The PDK used here is ASAP7 with modified .lib files: the timing, capacitance and power values were changed, while the .lef, .gds and wire RC files are unchanged. All results below are for the modified .lib, and differ from what the original PDK gives.

[src/rtl/rtc_time_counter.sv]
// Calendar time counter: 1 Hz prescaler, binary ss/mm/hh/dd/mo/yyyy with Gregorian leap years,
// and an edit mode that steps one field at a time without carries.
module rtc_time_counter #(
  parameter int CLK_HZ   = 50_000_000,
  parameter int YEAR_MIN = 2000,
  parameter int YEAR_MAX = 2999
) (
  input  logic        clk,
  input  logic        rst_n,
  input  logic        en,
  input  logic        edit_mode,
  input  logic [2:0]  field_sel,
  input  logic        inc_pulse,
  input  logic        dec_pulse,
  output logic [5:0]  binary_seconds,
  output logic [5:0]  binary_minutes,
  output logic [4:0]  binary_hours,
  output logic [4:0]  binary_day,
  output logic [3:0]  binary_month,
  output logic [11:0] binary_year,
  output logic        sec_tick
);

  localparam int          PW       = (CLK_HZ > 1) ? $clog2(CLK_HZ) : 1;
  localparam logic [PW-1:0] PRESC_TC = PW'(CLK_HZ - 1);
  localparam logic [11:0] YMIN_V   = 12'(YEAR_MIN);
  localparam logic [11:0] YMAX_V   = 12'(YEAR_MAX);

  typedef enum logic [2:0] {
    F_SS = 3'd0,
    F_MM = 3'd1,
    F_HH = 3'd2,
    F_DD = 3'd3,
    F_MO = 3'd4,
    F_YY = 3'd5
  } field_e;

  logic [PW-1:0] presc_q, presc_d;
  logic          tick_q, tick_d;
  logic          stick_q, stick_d;
  logic [5:0]    sec_q, sec_d;
  logic [5:0]    min_q, min_d;
  logic [4:0]    hour_q, hour_d;
  logic [4:0]    day_q, day_d;
  logic [3:0]    mon_q, mon_d;
  logic [11:0]   year_q, year_d;
  logic [4:0]    dim_cur;
  logic [4:0]    dim_new;

  function automatic logic is_leap(input logic [11:0] y);
    return ((y % 12'd4) == 12'd0) &&
           (((y % 12'd100) != 12'd0) || ((y % 12'd400) == 12'd0));
  endfunction

  function automatic logic [4:0] dim_f(input logic [3:0] m, input logic [11:0] y);
    logic [4:0] d;
    case (m)
      4'd4, 4'd6, 4'd9, 4'd11: d = 5'd30;
      4'd2:                    d = is_leap(y) ? 5'd29 : 5'd28;
      default:                 d = 5'd31;
    endcase
    return d;
  endfunction

  always_comb begin
    presc_d = presc_q;
    tick_d  = tick_q;
    stick_d = 1'b0;
    sec_d   = sec_q;
    min_d   = min_q;
    hour_d  = hour_q;
    day_d   = day_q;
    mon_d   = mon_q;
    year_d  = year_q;
    dim_cur = dim_f(mon_q, year_q);
    dim_new = 5'd31;

    if (edit_mode) begin
      // Holding the prescaler at 0 and dropping a pending tick gives a full first second on exit.
      presc_d = '0;
      tick_d  = 1'b0;
      if (en && (inc_pulse ^ dec_pulse)) begin
        case (field_sel)
          F_SS: begin
            if (inc_pulse) sec_d = (sec_q >= 6'd59) ? 6'd0 : sec_q + 6'd1;
            else           sec_d = (sec_q == 6'd0) ? 6'd59 : sec_q - 6'd1;
          end
          F_MM: begin
            if (inc_pulse) min_d = (min_q >= 6'd59) ? 6'd0 : min_q + 6'd1;
            else           min_d = (min_q == 6'd0) ? 6'd59 : min_q - 6'd1;
          end
          F_HH: begin
            if (inc_pulse) hour_d = (hour_q >= 5'd23) ? 5'd0 : hour_q + 5'd1;
            else           hour_d = (hour_q == 5'd0) ? 5'd23 : hour_q - 5'd1;
          end
          F_DD: begin
            if (inc_pulse) day_d = (day_q >= dim_cur) ? 5'd1 : day_q + 5'd1;
            else           day_d = (day_q <= 5'd1) ? dim_cur : day_q - 5'd1;
          end
          F_MO: begin
            if (inc_pulse) mon_d = (mon_q >= 4'd12) ? 4'd1 : mon_q + 4'd1;
            else           mon_d = (mon_q <= 4'd1) ? 4'd12 : mon_q - 4'd1;
          end
          F_YY: begin
            if (inc_pulse) year_d = (year_q >= YMAX_V) ? YMIN_V : year_q + 12'd1;
            else           year_d = (year_q <= YMIN_V) ? YMAX_V : year_q - 12'd1;
          end
          default: ;
        endcase
        dim_new = dim_f(mon_d, year_d);
        if (day_d > dim_new) day_d = dim_new;
      end
    end else if (en) begin
      if (presc_q == PRESC_TC) begin
        presc_d = '0;
        tick_d  = 1'b1;
      end else begin
        presc_d = presc_q + 1'b1;
        tick_d  = 1'b0;
      end

      if (tick_q) begin
        stick_d = 1'b1;
        if (sec_q >= 6'd59) begin
          sec_d = 6'd0;
          if (min_q >= 6'd59) begin
            min_d = 6'd0;
            if (hour_q >= 5'd23) begin
              hour_d = 5'd0;
              if (day_q >= dim_cur) begin
                day_d = 5'd1;
                if (mon_q >= 4'd12) begin
                  mon_d  = 4'd1;
                  year_d = (year_q >= YMAX_V) ? YMIN_V : year_q + 12'd1;
                end else begin
                  mon_d = mon_q + 4'd1;
                end
              end else begin
                day_d = day_q + 5'd1;
              end
            end else begin
              hour_d = hour_q + 5'd1;
            end
          end else begin
            min_d = min_q + 6'd1;
          end
        end else begin
          sec_d = sec_q + 6'd1;
        end
      end
    end
  end

  always_ff @(posedge clk or negedge rst_n) begin
    if (!rst_n) begin
      presc_q <= '0;
      tick_q  <= 1'b0;
      stick_q <= 1'b0;
      sec_q   <= '0;
      min_q   <= '0;
      hour_q  <= '0;
      day_q   <= 5'd1;
      mon_q   <= 4'd1;
      year_q  <= YMIN_V;
    end else begin
      presc_q <= presc_d;
      tick_q  <= tick_d;
      stick_q <= stick_d;
      sec_q   <= sec_d;
      min_q   <= min_d;
      hour_q  <= hour_d;
      day_q   <= day_d;
      mon_q   <= mon_d;
      year_q  <= year_d;
    end
  end

  assign binary_seconds = sec_q;
  assign binary_minutes = min_q;
  assign binary_hours   = hour_q;
  assign binary_day     = day_q;
  assign binary_month   = mon_q;
  assign binary_year    = year_q;
  assign sec_tick       = stick_q;

endmodule

[config.mk]
export PLATFORM = asap7
export DESIGN_NAME = rtc_time_counter
export DESIGN_NICKNAME = d
export VERILOG_FILES = /design/src/rtl/rtc_time_counter.sv
export SDC_FILE = /design/constraint.sdc
export NUM_CORES = 1
export LEC_CHECK = 0
export ABC_AREA = 1
export BUFFER_PORTS_ARGS = -buffer_cell BUFx2_ASAP7_75t_R
export CAP_MARGIN = 5
export CORE_MARGIN = 1
export CORE_UTILIZATION = 58
export CORNER = TC
export DETAILED_ROUTE_END_ITERATION = 7
export PLACE_DENSITY = 0.78
export SETUP_SLACK_MARGIN = 15.0
export SLEW_MARGIN = 20
export SYNTH_ARGS = -nofsm -noshare
export SYNTH_HDL_FRONTEND = slang
export SYNTH_SLANG_ARGS = --single-unit
export TC_NLDM_LIB_FILES = /design/modified/asap7sc7p5t_AO_RVT_TT_nldm_211120.lib /design/modified/asap7sc7p5t_INVBUF_RVT_TT_nldm_220122.lib /design/modified/asap7sc7p5t_OA_RVT_TT_nldm_211120.lib /design/modified/asap7sc7p5t_SIMPLE_RVT_TT_nldm_211120.lib /design/modified/asap7sc7p5t_SEQ_RVT_TT_nldm_220123.lib
[constraint.sdc]
# times in ps, capacitances in fF
create_clock -name clk -period 1315 [get_ports clk]
set_input_delay 0 -clock clk [delete_from_list [all_inputs] [get_ports clk]]
set_output_delay 0 -clock clk [all_outputs]
set_load 3 [all_outputs]
[asap7_excerpts/config.mk]
# From asap7/config.mk (excerpt)
# The design's config.mk overrides what is set with ?=.
export DONT_USE_CELLS          = *x1p*_ASAP7* *xp*_ASAP7*
export DONT_USE_CELLS          += SDF* ICG*
export IO_PLACER_H             ?= M4
export IO_PLACER_V             ?= M5
export MIN_ROUTING_LAYER       ?= M2
export MIN_CLK_ROUTING_LAYER   ?= M4
export MAX_ROUTING_LAYER       ?= M7
[asap7_excerpts/tech.lef]
# From asap7/lef/asap7_tech_1x_201209.lef (excerpt)
LAYER M2
  TYPE ROUTING ;
  DIRECTION HORIZONTAL ;
  WIDTH 0.018 ;
  PITCH 0.045 0.036 ;
END M2
LAYER M3
  TYPE ROUTING ;
  DIRECTION VERTICAL ;
  PITCH 0.036 ;
  WIDTH 0.018 ;
END M3
LAYER M4
  TYPE ROUTING ;
  DIRECTION HORIZONTAL ;
  PITCH 0.048 ;
  WIDTH 0.024 ;
END M4
LAYER M5
  TYPE ROUTING ;
  DIRECTION VERTICAL ;
  PITCH 0.048 ;
  WIDTH 0.024 ;
END M5
LAYER M6
  TYPE ROUTING ;
  DIRECTION HORIZONTAL ;
  PITCH 0.064 ;
  WIDTH 0.032 ;
END M6
LAYER M7
  TYPE ROUTING ;
  DIRECTION VERTICAL ;
  PITCH 0.064 ;
  WIDTH 0.032 ;
  TYPE ROUTING ;
  DIRECTION VERTICAL ;
END M7
# From asap7/lef/asap7sc7p5t_28_R_1x_220121a.lef (excerpt)
SITE asap7sc7p5t
  CLASS CORE ;
  SIZE 0.054 BY 0.270 ;
END asap7sc7p5t
[asap7_excerpts/setRC.tcl]
# From asap7/setRC.tcl (excerpt)
# kohm/um and fF/um, for estimates until the routed wires are extracted.
set_layer_rc -layer M2 -resistance 4.62311E-02 -capacitance 1.84542E-01
set_layer_rc -layer M3 -resistance 3.63251E-02 -capacitance 1.53955E-01
set_layer_rc -layer M4 -resistance 2.03083E-02 -capacitance 1.89434E-01
set_layer_rc -layer M5 -resistance 1.93005E-02 -capacitance 1.71593E-01
set_layer_rc -layer M6 -resistance 1.18619E-02 -capacitance 1.76146E-01
set_layer_rc -layer M7 -resistance 1.25311E-02 -capacitance 1.47030E-01
set_wire_rc -signal -resistance 3.23151E-02 -capacitance 1.73323E-01
set_wire_rc -clock -resistance 5.13971E-02 -capacitance 1.44549E-01
[asap7_excerpts/modified/cells.lib]
/* modified .lib: these are not the original PDK's values */
/* An excerpt, not the whole library; the values are the modified ones that the flow read. Cells:
   for some kinds of gate, the type with the most total area after synthesis (run 1). It also covers
   part of the worst setup path after synthesis (run 1). Some of that path's arcs have their delay
   table, with only the index points near the path's slews and loads. Where several tables fit an
   arc's edges, the slowest sets its delay; tables that set no delay on this path are left out. The
   other tables are samples, cut to their first index points. All files have the units and
   conditions of the first. Other cells, attributes and tables are omitted. */
/* /design/modified/asap7sc7p5t_AO_RVT_TT_nldm_211120.lib (modified) */
library (asap7sc7p5t_AO_RVT_TT_nldm_211120) {
  delay_model : table_lookup;
  capacitive_load_unit (1,ff);
  leakage_power_unit : "1pW";
  time_unit : "1ps";
  voltage_unit : "1V";
  nom_voltage : 0.7;
  lu_table_template (delay_template_7x7_x1) {
    variable_1 : input_net_transition;
    variable_2 : total_output_net_capacitance;
  }
  power_lut_template (power_template_7x7_x1) {
    variable_1 : input_transition_time;
    variable_2 : total_output_net_capacitance;
  }
  cell (AO21x1_ASAP7_75t_R) {
    area : 0.08748;
    leakage_power () {
      value : 132.253;
    }
    pin (Y) {
      direction : output;
      function : "(A1 * A2) + (B)";
      internal_power () {
        related_pin : "B";
        when : "(!A1 * !A2)";
        rise_power (power_template_7x7_x1) {
          index_1 ("5, 10, 20");
          index_2 ("0.72, 1.44, 2.88");
          values ( \
            "0.115222, 0.119844, 0.123627", \
            "0.11048, 0.11484, 0.118763", \
            "0.105833, 0.109508, 0.114458" \
          );
        }
      }
    }
    pin (A1) {
      direction : input;
      capacitance : 0.617188;
    }
    pin (A2) {
      direction : input;
      capacitance : 0.632722;
    }
    pin (B) {
      direction : input;
      capacitance : 0.633518;
    }
  }
  cell (AOI21x1_ASAP7_75t_R) {
    area : 0.11664;
    pin (Y) {
      direction : output;
      function : "(!A1 * !B) + (!A2 * !B)";
      timing () {
        related_pin : "B";
        timing_sense : negative_unate;
        timing_type : combinational;
        when : "(A1 * !A2)";
        cell_fall (delay_template_7x7_x1) {
          index_1 ("10, 20, 40");
          index_2 ("0.72, 1.44");
          values ( \
            "10.3305, 12.6614", \
            "13.4252, 16.5168", \
            "17.6028, 21.9469" \
          );
        }
      }
    }
    pin (A1) {
      direction : input;
      capacitance : 1.2349;
    }
    pin (A2) {
      direction : input;
      capacitance : 1.06925;
    }
    pin (B) {
      direction : input;
      capacitance : 1.25915;
    }
  }
}
/* /design/modified/asap7sc7p5t_INVBUF_RVT_TT_nldm_220122.lib (modified) */
library (asap7sc7p5t_INVBUF_RVT_TT_nldm_211120) {
  lu_table_template (delay_template_7x7_x1) {
    variable_1 : input_net_transition;
    variable_2 : total_output_net_capacitance;
  }
  cell (BUFx12f_ASAP7_75t_R) {
    area : 0.26244;
    leakage_power () {
      value : 1023.18;
    }
    pin (Y) {
      direction : output;
      function : "A";
      timing () {
        related_pin : "A";
        timing_sense : positive_unate;
        timing_type : combinational;
        cell_rise (delay_template_7x7_x1) {
          index_1 ("5, 10, 20");
          index_2 ("5.76, 11.52, 23.04");
          values ( \
            "17.9197, 20.9747, 26.2808", \
            "20.014, 23.0655, 28.3772", \
            "23.8289, 26.8658, 32.1813" \
          );
        }
      }
    }
    pin (A) {
      direction : input;
      capacitance : 2.38974;
    }
  }
  cell (INVx1_ASAP7_75t_R) {
    area : 0.04374;
    leakage_power () {
      value : 85.9468;
    }
    pin (Y) {
      direction : output;
      function : "!A";
      timing () {
        related_pin : "A";
        timing_sense : negative_unate;
        timing_type : combinational;
        cell_rise (delay_template_7x7_x1) {
          index_1 ("10, 20, 40");
          index_2 ("0.72, 1.44");
          values ( \
            "15.0499, 20.0955", \
            "20.0562, 26.4147", \
            "27.1435, 35.8086" \
          );
        }
      }
    }
    pin (A) {
      direction : input;
      capacitance : 0.526939;
    }
  }
}
/* /design/modified/asap7sc7p5t_OA_RVT_TT_nldm_211120.lib (modified) */
library (asap7sc7p5t_OA_RVT_TT_nldm_211120) {
  lu_table_template (delay_template_7x7_x1) {
    variable_1 : input_net_transition;
    variable_2 : total_output_net_capacitance;
  }
  cell (OAI21x1_ASAP7_75t_R) {
    area : 0.11664;
    leakage_power () {
      value : 155.494;
    }
    pin (Y) {
      direction : output;
      function : "(!A1 * !A2) + (!B)";
      timing () {
        related_pin : "A1";
        timing_sense : negative_unate;
        timing_type : combinational;
        cell_rise (delay_template_7x7_x1) {
          index_1 ("20, 40, 80");
          index_2 ("2.88, 5.76, 11.52");
          values ( \
            "29.6679, 43.5892, 71.392", \
            "37.865, 52.1281, 79.6804", \
            "49.9442, 68.0475, 96.7936" \
          );
        }
      }
    }
    pin (A1) {
      direction : input;
      capacitance : 1.07903;
    }
    pin (A2) {
      direction : input;
      capacitance : 0.923922;
    }
    pin (B) {
      direction : input;
      capacitance : 1.21317;
    }
  }
}
/* /design/modified/asap7sc7p5t_SIMPLE_RVT_TT_nldm_211120.lib (modified) */
library (asap7sc7p5t_SIMPLE_RVT_TT_nldm_211120) {
  lu_table_template (delay_template_7x7_x1) {
    variable_1 : input_net_transition;
    variable_2 : total_output_net_capacitance;
  }
  power_lut_template (power_template_7x7_x1) {
    variable_1 : input_transition_time;
    variable_2 : total_output_net_capacitance;
  }
  cell (AND3x1_ASAP7_75t_R) {
    area : 0.08748;
    leakage_power () {
      value : 204.543;
    }
    pin (Y) {
      direction : output;
      function : "(A * B * C)";
      timing () {
        related_pin : "B";
        timing_sense : positive_unate;
        timing_type : combinational;
        cell_rise (delay_template_7x7_x1) {
          index_1 ("10, 20, 40");
          index_2 ("0.72, 1.44");
          values ( \
            "31.5711, 36.4694", \
            "34.5341, 39.4043", \
            "39.6351, 44.6722" \
          );
        }
      }
    }
    pin (A) {
      direction : input;
      capacitance : 0.518984;
    }
    pin (B) {
      direction : input;
      capacitance : 0.486653;
    }
    pin (C) {
      direction : input;
      capacitance : 0.486015;
    }
  }
  cell (NAND2x1_ASAP7_75t_R) {
    area : 0.08748;
    leakage_power () {
      value : 111.307;
    }
    pin (Y) {
      direction : output;
      function : "(!A) + (!B)";
      timing () {
        related_pin : "A";
        timing_sense : negative_unate;
        timing_type : combinational;
        cell_fall (delay_template_7x7_x1) {
          index_1 ("10, 20");
          index_2 ("0.72, 1.44, 2.88");
          values ( \
            "9.86981, 12.2535, 16.921", \
            "11.9131, 14.7178, 19.6982" \
          );
        }
      }
      internal_power () {
        related_pin : "B";
        rise_power (power_template_7x7_x1) {
          index_1 ("5, 10");
          index_2 ("0.72, 1.44");
          values ( \
            "0.230735, 0.239914", \
            "0.221658, 0.228849" \
          );
        }
      }
    }
    pin (A) {
      direction : input;
      capacitance : 0.891165;
    }
    pin (B) {
      direction : input;
      capacitance : 0.891298;
    }
  }
  cell (NOR2x1_ASAP7_75t_R) {
    area : 0.08748;
    leakage_power () {
      value : 96.8341;
    }
    pin (Y) {
      direction : output;
      function : "(!A * !B)";
    }
    pin (A) {
      direction : input;
      capacitance : 1.06144;
    }
    pin (B) {
      direction : input;
      capacitance : 1.07821;
    }
  }
  cell (NOR2x2_ASAP7_75t_R) {
    area : 0.1458;
    pin (Y) {
      direction : output;
      function : "(!A * !B)";
      timing () {
        related_pin : "A";
        timing_sense : negative_unate;
        timing_type : combinational;
        cell_fall (delay_template_7x7_x1) {
          index_1 ("40, 80");
          index_2 ("1.44, 2.88, 5.76");
          values ( \
            "22.7468, 27.607, 35.2722", \
            "30.5978, 36.8715, 47.5471" \
          );
        }
      }
    }
    pin (A) {
      direction : input;
      capacitance : 2.04664;
    }
    pin (B) {
      direction : input;
      capacitance : 2.17388;
    }
  }
  cell (OR2x2_ASAP7_75t_R) {
    area : 0.08748;
    pin (Y) {
      direction : output;
      function : "(A) + (B)";
      timing () {
        related_pin : "B";
        timing_sense : positive_unate;
        timing_type : combinational;
        cell_rise (delay_template_7x7_x1) {
          index_1 ("20, 40, 80, 160");
          index_2 ("1.44, 2.88");
          values ( \
            "26.1428, 29.9796", \
            "32.4979, 36.4166", \
            "41.1961, 45.2647", \
            "52.9155, 57.2896" \
          );
        }
      }
    }
    pin (A) {
      direction : input;
      capacitance : 0.663799;
    }
    pin (B) {
      direction : input;
      capacitance : 0.682201;
    }
  }
  cell (OR3x1_ASAP7_75t_R) {
    area : 0.08748;
    leakage_power () {
      value : 101.75;
    }
    pin (Y) {
      direction : output;
      function : "(A) + (B) + (C)";
    }
    pin (A) {
      direction : input;
      capacitance : 0.774877;
    }
    pin (B) {
      direction : input;
      capacitance : 0.724511;
    }
    pin (C) {
      direction : input;
      capacitance : 0.724886;
    }
  }
  cell (TIEHIx1_ASAP7_75t_R) {
    area : 0.04374;
    leakage_power () {
      value : 1.33279;
    }
    pin (H) {
      direction : output;
      function : "1";
    }
  }
  cell (XNOR2x2_ASAP7_75t_R) {
    area : 0.16038;
    pin (Y) {
      direction : output;
      function : "(A * B) + (!A * !B)";
      timing () {
        related_pin : "B";
        timing_sense : negative_unate;
        timing_type : combinational;
        when : "!A";
        cell_fall (delay_template_7x7_x1) {
          index_1 ("20, 40");
          index_2 ("1.44, 2.88");
          values ( \
            "56.2102, 61.568", \
            "61.9778, 67.3286" \
          );
        }
      }
    }
    pin (A) {
      direction : input;
      capacitance : 0.953202;
    }
    pin (B) {
      direction : input;
      capacitance : 0.921541;
    }
  }
  cell (XOR2x2_ASAP7_75t_R) {
    area : 0.16038;
    leakage_power () {
      value : 349.371;
    }
    pin (Y) {
      direction : output;
      function : "(A * !B) + (!A * B)";
    }
    pin (A) {
      direction : input;
      capacitance : 0.90242;
    }
    pin (B) {
      direction : input;
      capacitance : 0.95259;
    }
  }
}
/* /design/modified/asap7sc7p5t_SEQ_RVT_TT_nldm_220123.lib (modified) */
library (asap7sc7p5t_SEQ_RVT_TT_nldm_220123) {
  lu_table_template (delay_template_7x7) {
    variable_1 : input_net_transition;
    variable_2 : total_output_net_capacitance;
  }
  power_lut_template (passive_power_template_7x1) {
    variable_1 : input_transition_time;
  }
  cell (DFFASRHQNx1_ASAP7_75t_R) {
    area : 0.37908;
    leakage_power () {
      value : 308.754;
    }
    pin (QN) {
      direction : output;
      function : "IQN";
      timing () {
        related_pin : "CLK";
        timing_sense : non_unate;
        timing_type : rising_edge;
        cell_fall (delay_template_7x7) {
          index_1 ("5, 10, 20");
          index_2 ("5.76, 11.52");
          values ( \
            "116.129, 147.254", \
            "118.619, 149.751", \
            "123.462, 154.597" \
          );
        }
      }
    }
    pin (CLK) {
      direction : input;
      capacitance : 0.453641;
      internal_power () {
        when : "(!D * !RESETN * !SETN * !QN)";
        rise_power (passive_power_template_7x1) {
          index_1 ("5, 10");
          values ( \
            "0.331097, 0.327494" \
          );
        }
      }
    }
    pin (D) {
      direction : input;
      capacitance : 0.550445;
    }
    pin (RESETN) {
      direction : input;
      capacitance : 0.724994;
    }
    pin (SETN) {
      direction : input;
      capacitance : 1.05786;
    }
    ff (IQN,IQNN) {
      clear : "!SETN";
      clocked_on : "CLK";
      next_state : "!D";
      preset : "!RESETN";
    }
  }
}
(results with the modified .lib)
# == Cells and area after synthesis (run 1), for the excerpt's cell types ==
# synth_cells_by_type
lib_cell,count,area_um2
DFFASRHQNx1,66,25.019
NAND2x1,143,12.510
AO21x1,96,8.398
NOR2x1,94,8.223
INVx1,143,6.255
OAI21x1,46,5.365
AOI21x1,41,4.782
AND3x1,46,4.024
XOR2x2,22,3.528
NOR2x2,18,2.624
BUFx12f,7,1.837
OR3x1,19,1.662
OR2x2,5,0.437
XNOR2x2,2,0.321
TIEHIx1,1,0.044
other types (34),240,28.504
total,989,113.534

# == Worst setup path after synthesis (run 1), arc by arc ==
# OpenSTA, ideal clock, no wires.
# synth_path_start
path_kind,register -> register
launch_clk_at_ps,0.0
# synth_path_arcs
lib_cell,arc,edges,input_slew_ps,output_load_fF,cell_delay_ps
DFFASRHQNx1,CLK to QN,rise to fall,0.0,5.84,114.0
NAND2x2,A to Y,fall to rise,81.9,6.96,53.0
NOR2x2,A to Y,rise to fall,59.8,5.40,40.2
NAND2x2,B to Y,fall to rise,43.2,4.59,31.2
OAI21x1,A2 to Y,rise to fall,35.4,0.89,17.6
NAND2x1,B to Y,fall to rise,25.7,1.61,21.4
OAI21x1,A1 to Y,rise to fall,27.1,1.06,15.8
OAI21x1,A1 to Y,fall to rise,26.1,4.94,42.2
NOR2x2,A to Y,rise to fall,64.4,2.82,33.0
AOI21x1,A2 to Y,fall to rise,34.0,2.24,29.2
NAND3x1,A to Y,rise to fall,37.0,3.89,28.4
NAND2x2,B to Y,fall to rise,38.7,4.67,30.1
[8 not listed],-,-,-,-,-
NOR2x2,B to Y,rise to fall,45.6,3.26,27.2
AOI21x1,B to Y,fall to rise,30.8,1.81,27.8
XNOR2x2,B to Y,rise to fall,33.9,1.60,60.8
INVx1,A to Y,fall to rise,18.6,0.49,17.4
AND3x1,B to Y,rise to rise,18.2,1.26,37.6
AOI21x1,B to Y,rise to fall,22.9,0.92,15.0
OAI21x1,A2 to Y,fall to rise,21.3,1.63,22.8
NAND3x1,A to Y,rise to fall,29.1,1.07,14.8
AOI21x1,A2 to Y,fall to rise,18.8,3.50,30.9
OR2x2,B to Y,rise to rise,46.9,0.89,32.5
NAND2x1,A to Y,rise to fall,11.4,1.07,11.3
AOI21x1,A2 to Y,fall to rise,16.6,0.55,15.5
# synth_capture
arrival_ps,1002.3
required_time_ps,1277.5
slack_ps,275.1

(results with the modified .lib)
==> metrics.txt, run 1 <==
status=finished clean; fmax=0.857 GHz; final WL=between 2000 and 2500 um; Synth area leader=DFFASRHQNx1; dpl hpwl=around 1600 um; largest net degree at the start of global routing=37; Slew HR=28.3%; synthesized instance count=around 990; Die Span X=between 15 and 20 um; crit share post-route=88.7%; commonest cells after routing, fill and taps aside=143 x NAND2x1, 142 x INVx1, 96 x AO21x1; nets=~1.1k; CP max FO=10; RePlAce Congestion=roughly 0.55; clock slew at reported path FFs=roughly 29 ps; Synth area leaders=DFFASRHQNx1 22%, NAND2x1 11%, AO21x1 7.4%; first drt pass iteration count=4; Setup Crit Path Kind=reg -> reg; CTS Buffer Depth=2; number of global-route vias before repair=~7.7k; M3 Use GR=a little over a fifth; Tot Pwr=roughly 0.65 mW; first-pass GRT wire length=3600 um; Port Buffer Count=47; Final min period=~1200 ps; Critical Path RT=~1400 ps; startpoint type of the worst setup path=flop; Total Routing Usage GR=10.4%; diode count=0; fraction of layout cells with a size suffix above 1=a little under a quarter; critical path buffer and inverter count=3; max incr delay on CP=between 150 and 200 ps; Tightest Hold Check Type=in -> reg; P&R area growth vs syn=8.07%; Finish-stage setup viols=0; dominant synthesized flop cell=DFFASRHQNx1; most common cell after layout, fill and taps aside=NAND2x1; Yosys top cell area share=~22%; Slowest cell on crit path=DFFASRHQNx1; worst-margin pin slew=~230 ps; worst-skew pair later-pin latency=between 70 and 80 ps; Initial DRC Count=130; Async SR Flop Fraction=100%; drt drc=0; # IOs=48; clock sink count=66; CP most frequent cell=AOI21x1; fin. max-slew vios=0; total grt overflow=0; M3 routed WL=~1100 um; max_cap viols=0; worst hold slack=1.06 ps; routed wl M4=around 190 um; M2 wire length=834 um; Crit. End Element=flop; pwr/cell area=around 5300 nW/um^2; initial core utilization=59.2%; Final Hold Fails=0; post-cts repair resize count=0; design area=roughly 120 sq um; CTS tree=done; GR M4 Demand/Resource=roughly 1.8%; Max H-tree Level=3; vias=around 8.5k; Avg WL per Cell=1.79 um; Max Clock Skew=5.23 ps; Pleak=~110 nW; Syn Area/Cell=around 0.11 sq um; Cell Area, Placed=119 sq um; Peak VDD IR=approximately 1400 uV; WP data arrival=1219 ps; Ys Warns=1; cts bufs inserted=9; die height=~16 um; synthesis-stage register bit count=66; Final ANT Viol Nets=0; CTS Root Cell=BUFx4; Post-CTS Hold Buffers=11; netlist area before placement=approximately 110 sq um; cell family with most CP delay=simple AND/OR/NAND/NOR gates; post-route setup TNS=0 ps; DIE AREA=approximately 260 sq um; post-CTS setup buffers=0; Yosys cell types=49; M2 Usage GRT=25.0%; Core Footprint=about 190 sq um; register area share after synthesis=22.0%; grt peak-use layer=M2; RSZ-0062 raised after global routing=false; post-DR vias/cell=7.07; Core Rows=51
-- worst paths after layout --
| check | from | end | slack (ps) | cells after the start |
|---|---|---|---|---|
| setup / recovery | binary_year[11] | binary_day[0] | 149 | 32 |
| hold / removal | edit_mode | presc_q[9] | 1 | 2 |
| setup reg to reg | binary_year[11] | binary_day[0] | 149 | 32 |
| hold reg to reg | binary_hours[1] | binary_hours[1] | 93 | 1 |
| max in group asynchronous | rst_n | binary_year[8] | 1194 | 6 |
| min in group asynchronous | rst_n | binary_year[9] | 16 | 6 |
-- stage by stage --
| step | setup slack (ps) | cells | utilization (%) |
|---|---|---|---|
| after floorplan | 275 | 1054 | - |
| after global placement | 164 | 1178 | 62.2 |
| after detailed placement | 155 | 1178 | 62.2 |
| after CTS | 150 | 1205 | 64.0 |
| after global routing | 91.7 | 1205 | 64.0 |
| final | 149 | 1205 | 64.0 |
-- area by class of cell --
class	count	area (sq um)
multi-input combinational	725	76.0
fill	1072	69.2
sequential	66	25.0
inverter	165	8.40
timing repair buffer	65	4.84
tap	102	2.97
tie	66	2.89
clock buffer	14	2.14
clock inverter	2	0.437
-- cell usage after synthesis, types with 18 or more instances --
cell,n
INVx1,143
AND2x2,44
OAI21x1,46
XOR2x2,22
NAND2x2,28
DFFASRHQNx1,66
OR3x1,19
NAND3x1,28
NOR2x1,94
AOI21x1,41
AO32x1,18
AND3x1,46
NOR2x2,18
AO21x1,96
NAND2x1,143
OA21x2,22
-- logic make-up after synthesis --
family	Yosys count	share of synthesized area [%]
flip-flops	66	22.0
AO/OA/AOI/OAI	257	24.4
AND/OR/NAND/NOR	442	38.8
buffers and inverters	197	11.0
XOR/XNOR	26	3.70
other	1	0.0385
-- where the power goes --
| group | switching (mW) | leakage, nW | internal [mW] |
|---|---|---|---|
| Clock | 0.0241 | 4.16 | 0.0338 |
| Combinational | 0.263 | 99.3 | 0.220 |
| Sequential | 0.0281 | 11.5 | 0.0792 |
-- layer usage --
layer | part of all wire, % | vias to the layer above
M5 | 2.1 | 0
M2 | 39 | 4659
M1 | - | 3369
M6 | 0 | 0
M3 | 50 | 443
M7 | 0 | -
M4 | 8.9 | 51
-- sequential cells by signal, summed over array words and instances, names as in the netlist --
name / count
binary_hours: 5
binary_month: 4
binary_minutes: 6
presc_q: 26
sec_tick: 1
binary_day: 5
binary_year: 12
tick_q: 1
binary_seconds: 6
Note: power is estimated with default switching activity, not from simulation.
==> inputs of run 2 (changes only) <==
--- a/config.mk
+++ b/config.mk
@@ -5,7 +5,6 @@
 export SDC_FILE = /design/constraint.sdc
 export NUM_CORES = 1
 export LEC_CHECK = 0
-export ABC_AREA = 1
 export BUFFER_PORTS_ARGS = -buffer_cell BUFx2_ASAP7_75t_R
 export CAP_MARGIN = 5
 export CORE_MARGIN = 1
(results with the modified .lib)
==> run 2 against run 1 <==
Clock-buffer cell count fell by 1. Non-clock buffer count rose by 2. Combinational power fell by 32%. Power fell by 26%. Global-route usage rose by 1.1 points. Hold slack improved by 2.8 ps. Clock power fell by 7.9%. Critical path depth fell by 14. Largest cell class unchanged. Largest power group unchanged.
==> metrics.txt, run 2 <==
Final min period=around 1200 ps; Slowest cell on crit path=DFFASRHQNx1; Post-CTS Hold Buffers=8; first-pass GRT wire length=between 4000 and 5000 um; M3 routed WL=roughly 1300 um; Comb power frac=between 60% and 70%; design area=between 100 and 150 sq um; initial core utilization=approximately three fifths; post-CTS setup buffers=0; max reg flops=26; Avg WL per Cell=~2.2 um; die height=16.3 um; dpl hpwl=between 1500 and 2000 um; Setup Crit Path Kind=reg -> reg; fmax=0.866 GHz; clock slew at reported path FFs=roughly 30 ps; Crit. End Element=flop; Tot Pwr=just under 0.5 mW; main combinational cell family by area after synthesis=compound AO/OA/AOI/OAI gates; Slew HR=37.0%; Final Hold Fails=0; Clk pwr share=between 10% and 20%; number of global-route vias before repair=8715; largest net degree at the start of global routing=43; crit path cell chain=OR3x1 > OR4x1 > AOI21x1 > AOI221x1 > NAND2x1 > AO211x2 > OA31x2 > OA31x2 > AO31x2 > OR3x1 > AOI21x1 > OAI21x1 > OA31x2 > OR2x2 > XNOR2x2 > AND2x2 > AO32x1 > AOI21x1; sw frac=about 43%; Synth top cells by count=113 x AO21x1, 72 x INVx1, 68 x OR3x1; cts bufs inserted=9; total grt overflow=0; Yosys top cell area share=21.1%; Async SR Flop Fraction=100%; pwr/cell area=approximately 3800 nW/um^2; status=finished clean; Total Routing Usage GR=11.5%; post-DR vias/cell=8.58; RePlAce Congestion=roughly 0.59; fraction of layout cells with a size suffix above 1=between 30 and 40%; routed wl M4=just over 300 um; final WL=2570 um; RSZ-0062 raised after global routing=false; clock sink count=66; Tightest Hold Check Type=in -> async; Peak VDD IR=1160 uV; Flop pwr share=between 20% and 30%; Synth area leader=DFFASRHQNx1; switching pwr=~0.21 mW; dominant synthesized flop cell=DFFASRHQNx1; worst-skew pair later-pin latency=roughly 80 ps; CTS tree=done; Initial DRC Count=about 270; Core Rows=between 50 and 60; worst-margin pin slew=between 200 and 250 ps; simple-gate share of the synthesized area=28.9%; Worst Setup SP=binary_year[8]; WP data arrival=1206 ps; Compound-Gate Fraction of Synth Area=38.4%; Internal Power=approximately 0.27 mW; Max H-tree Level=3; Max Clock Skew=just under 6 ps; Finish-stage setup viols=0; synthesized instance count=around 990; first drt pass iteration count=4; # IOs=48; Critical Path RT=roughly 1400 ps; nets=between 1k and 1.5k; crit share post-route=just under 90%; diode count=0; post-route setup TNS=0 ps; Syn Area/Cell=between 0.1 and 0.15 sq um; Ys Warns=1; post-synthesis xor/xnor area fraction=approximately 3.1%; max incr delay on CP=around 170 ps; P&R area growth vs syn=5.68%; Die Span X=16.3 um; synthesized-area fraction occupied by adder cells=0%; commonest cells after routing, fill and taps aside=113 x AO21x1, 71 x INVx1, 68 x OR3x1; Worst R2R Start=binary_year[8]; Port Buffer Count=47; vias=roughly 10k; max_cap viols=0; Pleak=around 120 nW; M2 wire length=approximately 910 um; Yosys cell types=52; register area share after synthesis=about a fifth; post-cts repair resize count=0; most common cell after layout, fill and taps aside=AO21x1; Synth area leaders=DFFASRHQNx1 21%, AO21x1 8.3%, OR3x1 5.0%; CP max FO=16; synthesis-stage register bit count=66; Final ANT Viol Nets=0; netlist area before placement=119 sq um; CTS Buffer Depth=2; fin. max-slew vios=0; startpoint type of the worst setup path=flop; CTS Root Cell=BUFx4; Core Footprint=200 sq um; DIE AREA=between 200 and 300 sq um; drt drc=0; Cell Area, Placed=roughly 120 sq um; count leader, synth=AO21x1; Top reg by flops=presc_q
==> run 2: cell count changes after synthesis, sizes merged, moves of 19 or more <==
cell	before	now
OA21	22	54
NAND2	171	36
NAND3	29	7
NOR2	112	34
OA211	9	34
OR2	5	26
OR3	19	69
INV	165	76
AO21	98	117
XOR2	24	4
BUF	32	77
OR4	2	33
==> run 2: path summary, 6_finish.rpt <==
| check | slack (ps) | depth (start not counted) | end |
|---|---|---|---|
| max | 160 | 18 | binary_day[0] |
| min | 4 | 5 | sec_tick |
| max reg2reg | 160 | 18 | binary_day[0] |
| min reg2reg | 95 | 1 | presc_q[22] |
| max in group asynchronous | 1206 | 5 | binary_year[10] |
| min in group clk | 7 | 4 | binary_month[3] |
==> run 2: per-stage QoR <==
step / utilization [%] / setup slack [ps] / hold slack, ps / std cells
2_1_floorplan: - / 342 / -38.4 / 1057
3_3_place_gp: 61.1 / 195 / 19.3 / 1143
3_5_place_dp: 61.1 / 172 / 19.0 / 1143
4_1_cts: 62.6 / 175 / 5.53 / 1167
5_1_grt: 62.6 / 131 / 5.34 / 1167
6_report: 62.6 / 160 / 3.88 / 1167
==> run 2: cells by family (layout without fill, tap and decap cells) <==
| group | Yosys count | after routing |
|---|---|---|
| AO/OA/AOI/OAI | 386 | 386 |
| AND/OR/NAND/NOR | 363 | 363 |
| buffers and inverters | 153 | 159 |
| flip-flops | 66 | 66 |
| XOR/XNOR | 23 | 23 |
| other | 1 | 66 |
==> run 2: cell type report <==
cell class | instances | area [sq um]
clock buffer | 13 | 1.82
timing repair buffer | 67 | 5.06
tie | 66 | 2.89
tap | 104 | 3.03
inverter | 76 | 3.40
fill | 1126 | 74.9
multi-input combinational | 772 | 83.5
clock inverter | 3 | 0.525
sequential | 66 | 25.0
==> run 2: metal layers <==
metal / up-vias / part of all wire, % / GRT usage (%)
M7: - / 0 / 0
M6: 0 / 0 / 0
M5: 0 / 1.5 / 1.72
M4: 46 / 12 / 2.13
M3: 757 / 51 / 24.1
M2: 5445 / 35 / 27.8
M1: 3770 / - / -
==> run 2: critical path: cells and delay by family (launching register included) <==
family           cells  cell delay (ps)
flip-flops           1              166
AND/OR/NAND/NOR      6              350
AO/OA/AOI/OAI       11              553
XOR/XNOR             1               51
==> run 2: power by group through the flow <==
stage	Sequential, mW	Clock (mW)	Combinational [mW]
6_report	0.0977	0.0533	0.329
4_1_cts	0.0973	0.0534	0.327
3_3_place_gp	0.0990	0	0.324
2_1_floorplan	0.0824	0	0.318
5_1_grt	0.0989	0.0556	0.341
3_5_place_dp	0.0991	0	0.326
==> inputs of run 3 (changes only) <==
--- a/config.mk
+++ b/config.mk
@@ -11,7 +11,7 @@
 export CORE_UTILIZATION = 58
 export CORNER = TC
 export DETAILED_ROUTE_END_ITERATION = 7
-export PLACE_DENSITY = 0.78
+export PLACE_DENSITY = 0.85
 export SETUP_SLACK_MARGIN = 15.0
 export SLEW_MARGIN = 20
 export SYNTH_ARGS = -nofsm -noshare
(results with the modified .lib)
==> run 3 against run 2 <==
Sequential cell count did not move. Sequential share of layout area rose by 0.051 points. Sequential power is 0.6% lower. Setup slack improved by 11 ps. Power down 0.67%. Register-to-register slack better by 11 ps. Fmax up 0.98%. Combinational power about the same. Highest routed layer unchanged.
==> metrics.txt, run 3 (same netlist as run 2, synthesis figures left out) <==
status=finished clean; DIE AREA=~270 sq um; worst hold slack=roughly 3.8 ps; Worst R2R Start=binary_year[8]; crit path cell chain=OR3x1 > OR4x1 > AOI21x1 > AOI221x1 > NAND2x1 > AO211x2 > OA31x2 > OA31x2 > AO31x2 > OR3x1 > AOI21x1 > OAI21x1 > OA31x2 > OR2x2 > XNOR2x2 > AND2x2 > AO32x1 > AOI21x1; Top reg by flops=presc_q; FF/Latch Area=around 25 sq um; Max Clock Skew=about 6.3 ps; first drt pass iteration count=4; Core Rows=between 50 and 60; total grt overflow=0; fraction of layout cells with a size suffix above 1=around 31%; multi-input logic area=83.5 sq um; r2r endpoint=binary_day[0]; Crit. End Element=flop; worst r2r path cells=18; max incr delay on CP=166 ps; post-DR vias/cell=8.50; post-CTS setup buffers=0; Final min period=between 1000 and 1500 ps; max reg flops=26; critical path buffer and inverter count=0; post-cts repair resize count=0; final WL=between 2000 and 2500 um; drt drc=0; cell family with most CP delay=compound AO/OA/AOI/OAI gates; Avg WL per Cell=2.12 um; nets=roughly 1.1k; Slowest cell on crit path=DFFASRHQNx1; Fill cells=1087; Final ANT Viol Nets=0; Max H-tree Level=3; Initial DRC Count=roughly 310; Critical Path Stages=18; Finish-stage setup viols=0; fmax=~0.9 GHz; Critical Path RT=1366 ps; CTS tree=done; dpl hpwl=about 1900 um; fin. max-slew vios=0; Core Footprint=approximately 200 sq um; CTS Root Cell=BUFx4; Setup Crit Path Kind=reg -> reg; most common cell after layout, fill and taps aside=AO21x1; RePlAce Congestion=0.581; number of global-route vias before repair=8573; crit share post-route=between 80 and 90%; Port Buffer Count=47; Pleak=~120 nW; Tightest Hold Check Type=in -> async; Post-CTS Hold Buffers=8; post-route setup TNS=0 ps; Peak VDD IR=1110 uV; startpoint type of the worst setup path=flop; RSZ-0062 raised after global routing=false; first-pass GRT wire length=~4000 um; CTS Buffer Depth=2; CP max FO=16; Worst Setup SP=binary_year[8]; max_cap viols=0; clock sink count=66; cts bufs inserted=9; Worst R2R Setup Slack=about 170 ps; Final Hold Fails=0; pwr/cell area=about 3800 nW/um^2; Slew HR=between 30% and 40%; die height=roughly 16 um; worst-skew pair later-pin latency=a little under 80 ps; P&R area growth vs syn=5.41%; worst-margin pin slew=203 ps; vias=around 9.9k; initial core utilization=about three fifths; diode count=0; commonest cells after routing, fill and taps aside=113 x AO21x1, 71 x INVx1, 68 x OR3x1; # IOs=between 40 and 50; Total Routing Usage GR=between 10% and 20%; Die Span X=roughly 16 um; WP data arrival=roughly 1200 ps; clock slew at reported path FFs=30 ps; largest net degree at the start of global routing=49
==> run 3: cell type report <==
type | count | share of cell area, %
well taps | 104 | 2.43
repair buffers | 67 | 4.05
inverters | 76 | 2.72
clock inverters | 4 | 0.327
tie cells | 66 | 2.31
clock buffers | 12 | 1.30
flip-flops and latches | 66 | 20.0
multi-input cells | 772 | 66.9
==> run 3: how the worst max path moves through the flow <==
stage,slack (ps),endpoint
global route,136,binary_day[0]
CTS,183,binary_day[0]
finish,171,binary_day[0]
detailed placement,178,binary_day[0]
global placement,207,binary_day[0]
floorplan,342,binary_day[0]
==> run 3: stage by stage <==
stage / utilization, % / setup WS (ps) / cell area [sq um] / power, mW / cells
after floorplan: - / 342 / 121 / 0.401 / 1057
after global routing: 62.4 / 136 / 125 / 0.493 / 1167
after CTS: 62.4 / 183 / 125 / 0.475 / 1167
after global placement: 61.1 / 207 / 122 / 0.422 / 1143
after detailed placement: 61.1 / 178 / 122 / 0.426 / 1143
final: 62.4 / 171 / 125 / 0.477 / 1167
==> run 3: report_power, final <==
| group | leakage, nW | internal (mW) | switching (mW) | total [mW] |
|---|---|---|---|---|
| registers | 11.5 | 0.0728 | 0.0244 | 0.0971 |
| logic | 109 | 0.171 | 0.159 | 0.330 |
| clock network | 3.52 | 0.0260 | 0.0236 | 0.0496 |
| total | 124 | 0.270 | 0.207 | 0.477 |
==> run 3: metal layers <==
layer  wire length [um]  vias up  share of wire, %  track usage, %
M1                    -     3769                 -               -
M2                  865     5342                35            26.6
M3                 1260      756                51            23.6
M4                  312       51                13            2.30
M5                   41        0               1.7            1.72
M6                    0        0                 0               0
M7                    0        -                 0               0
==> run 3: tightest hold or removal path, cell delays in order <==
cell	delay, ps
BUFx2	15
BUFx2	19
BUFx2	19
BUFx2	21
BUFx3	71
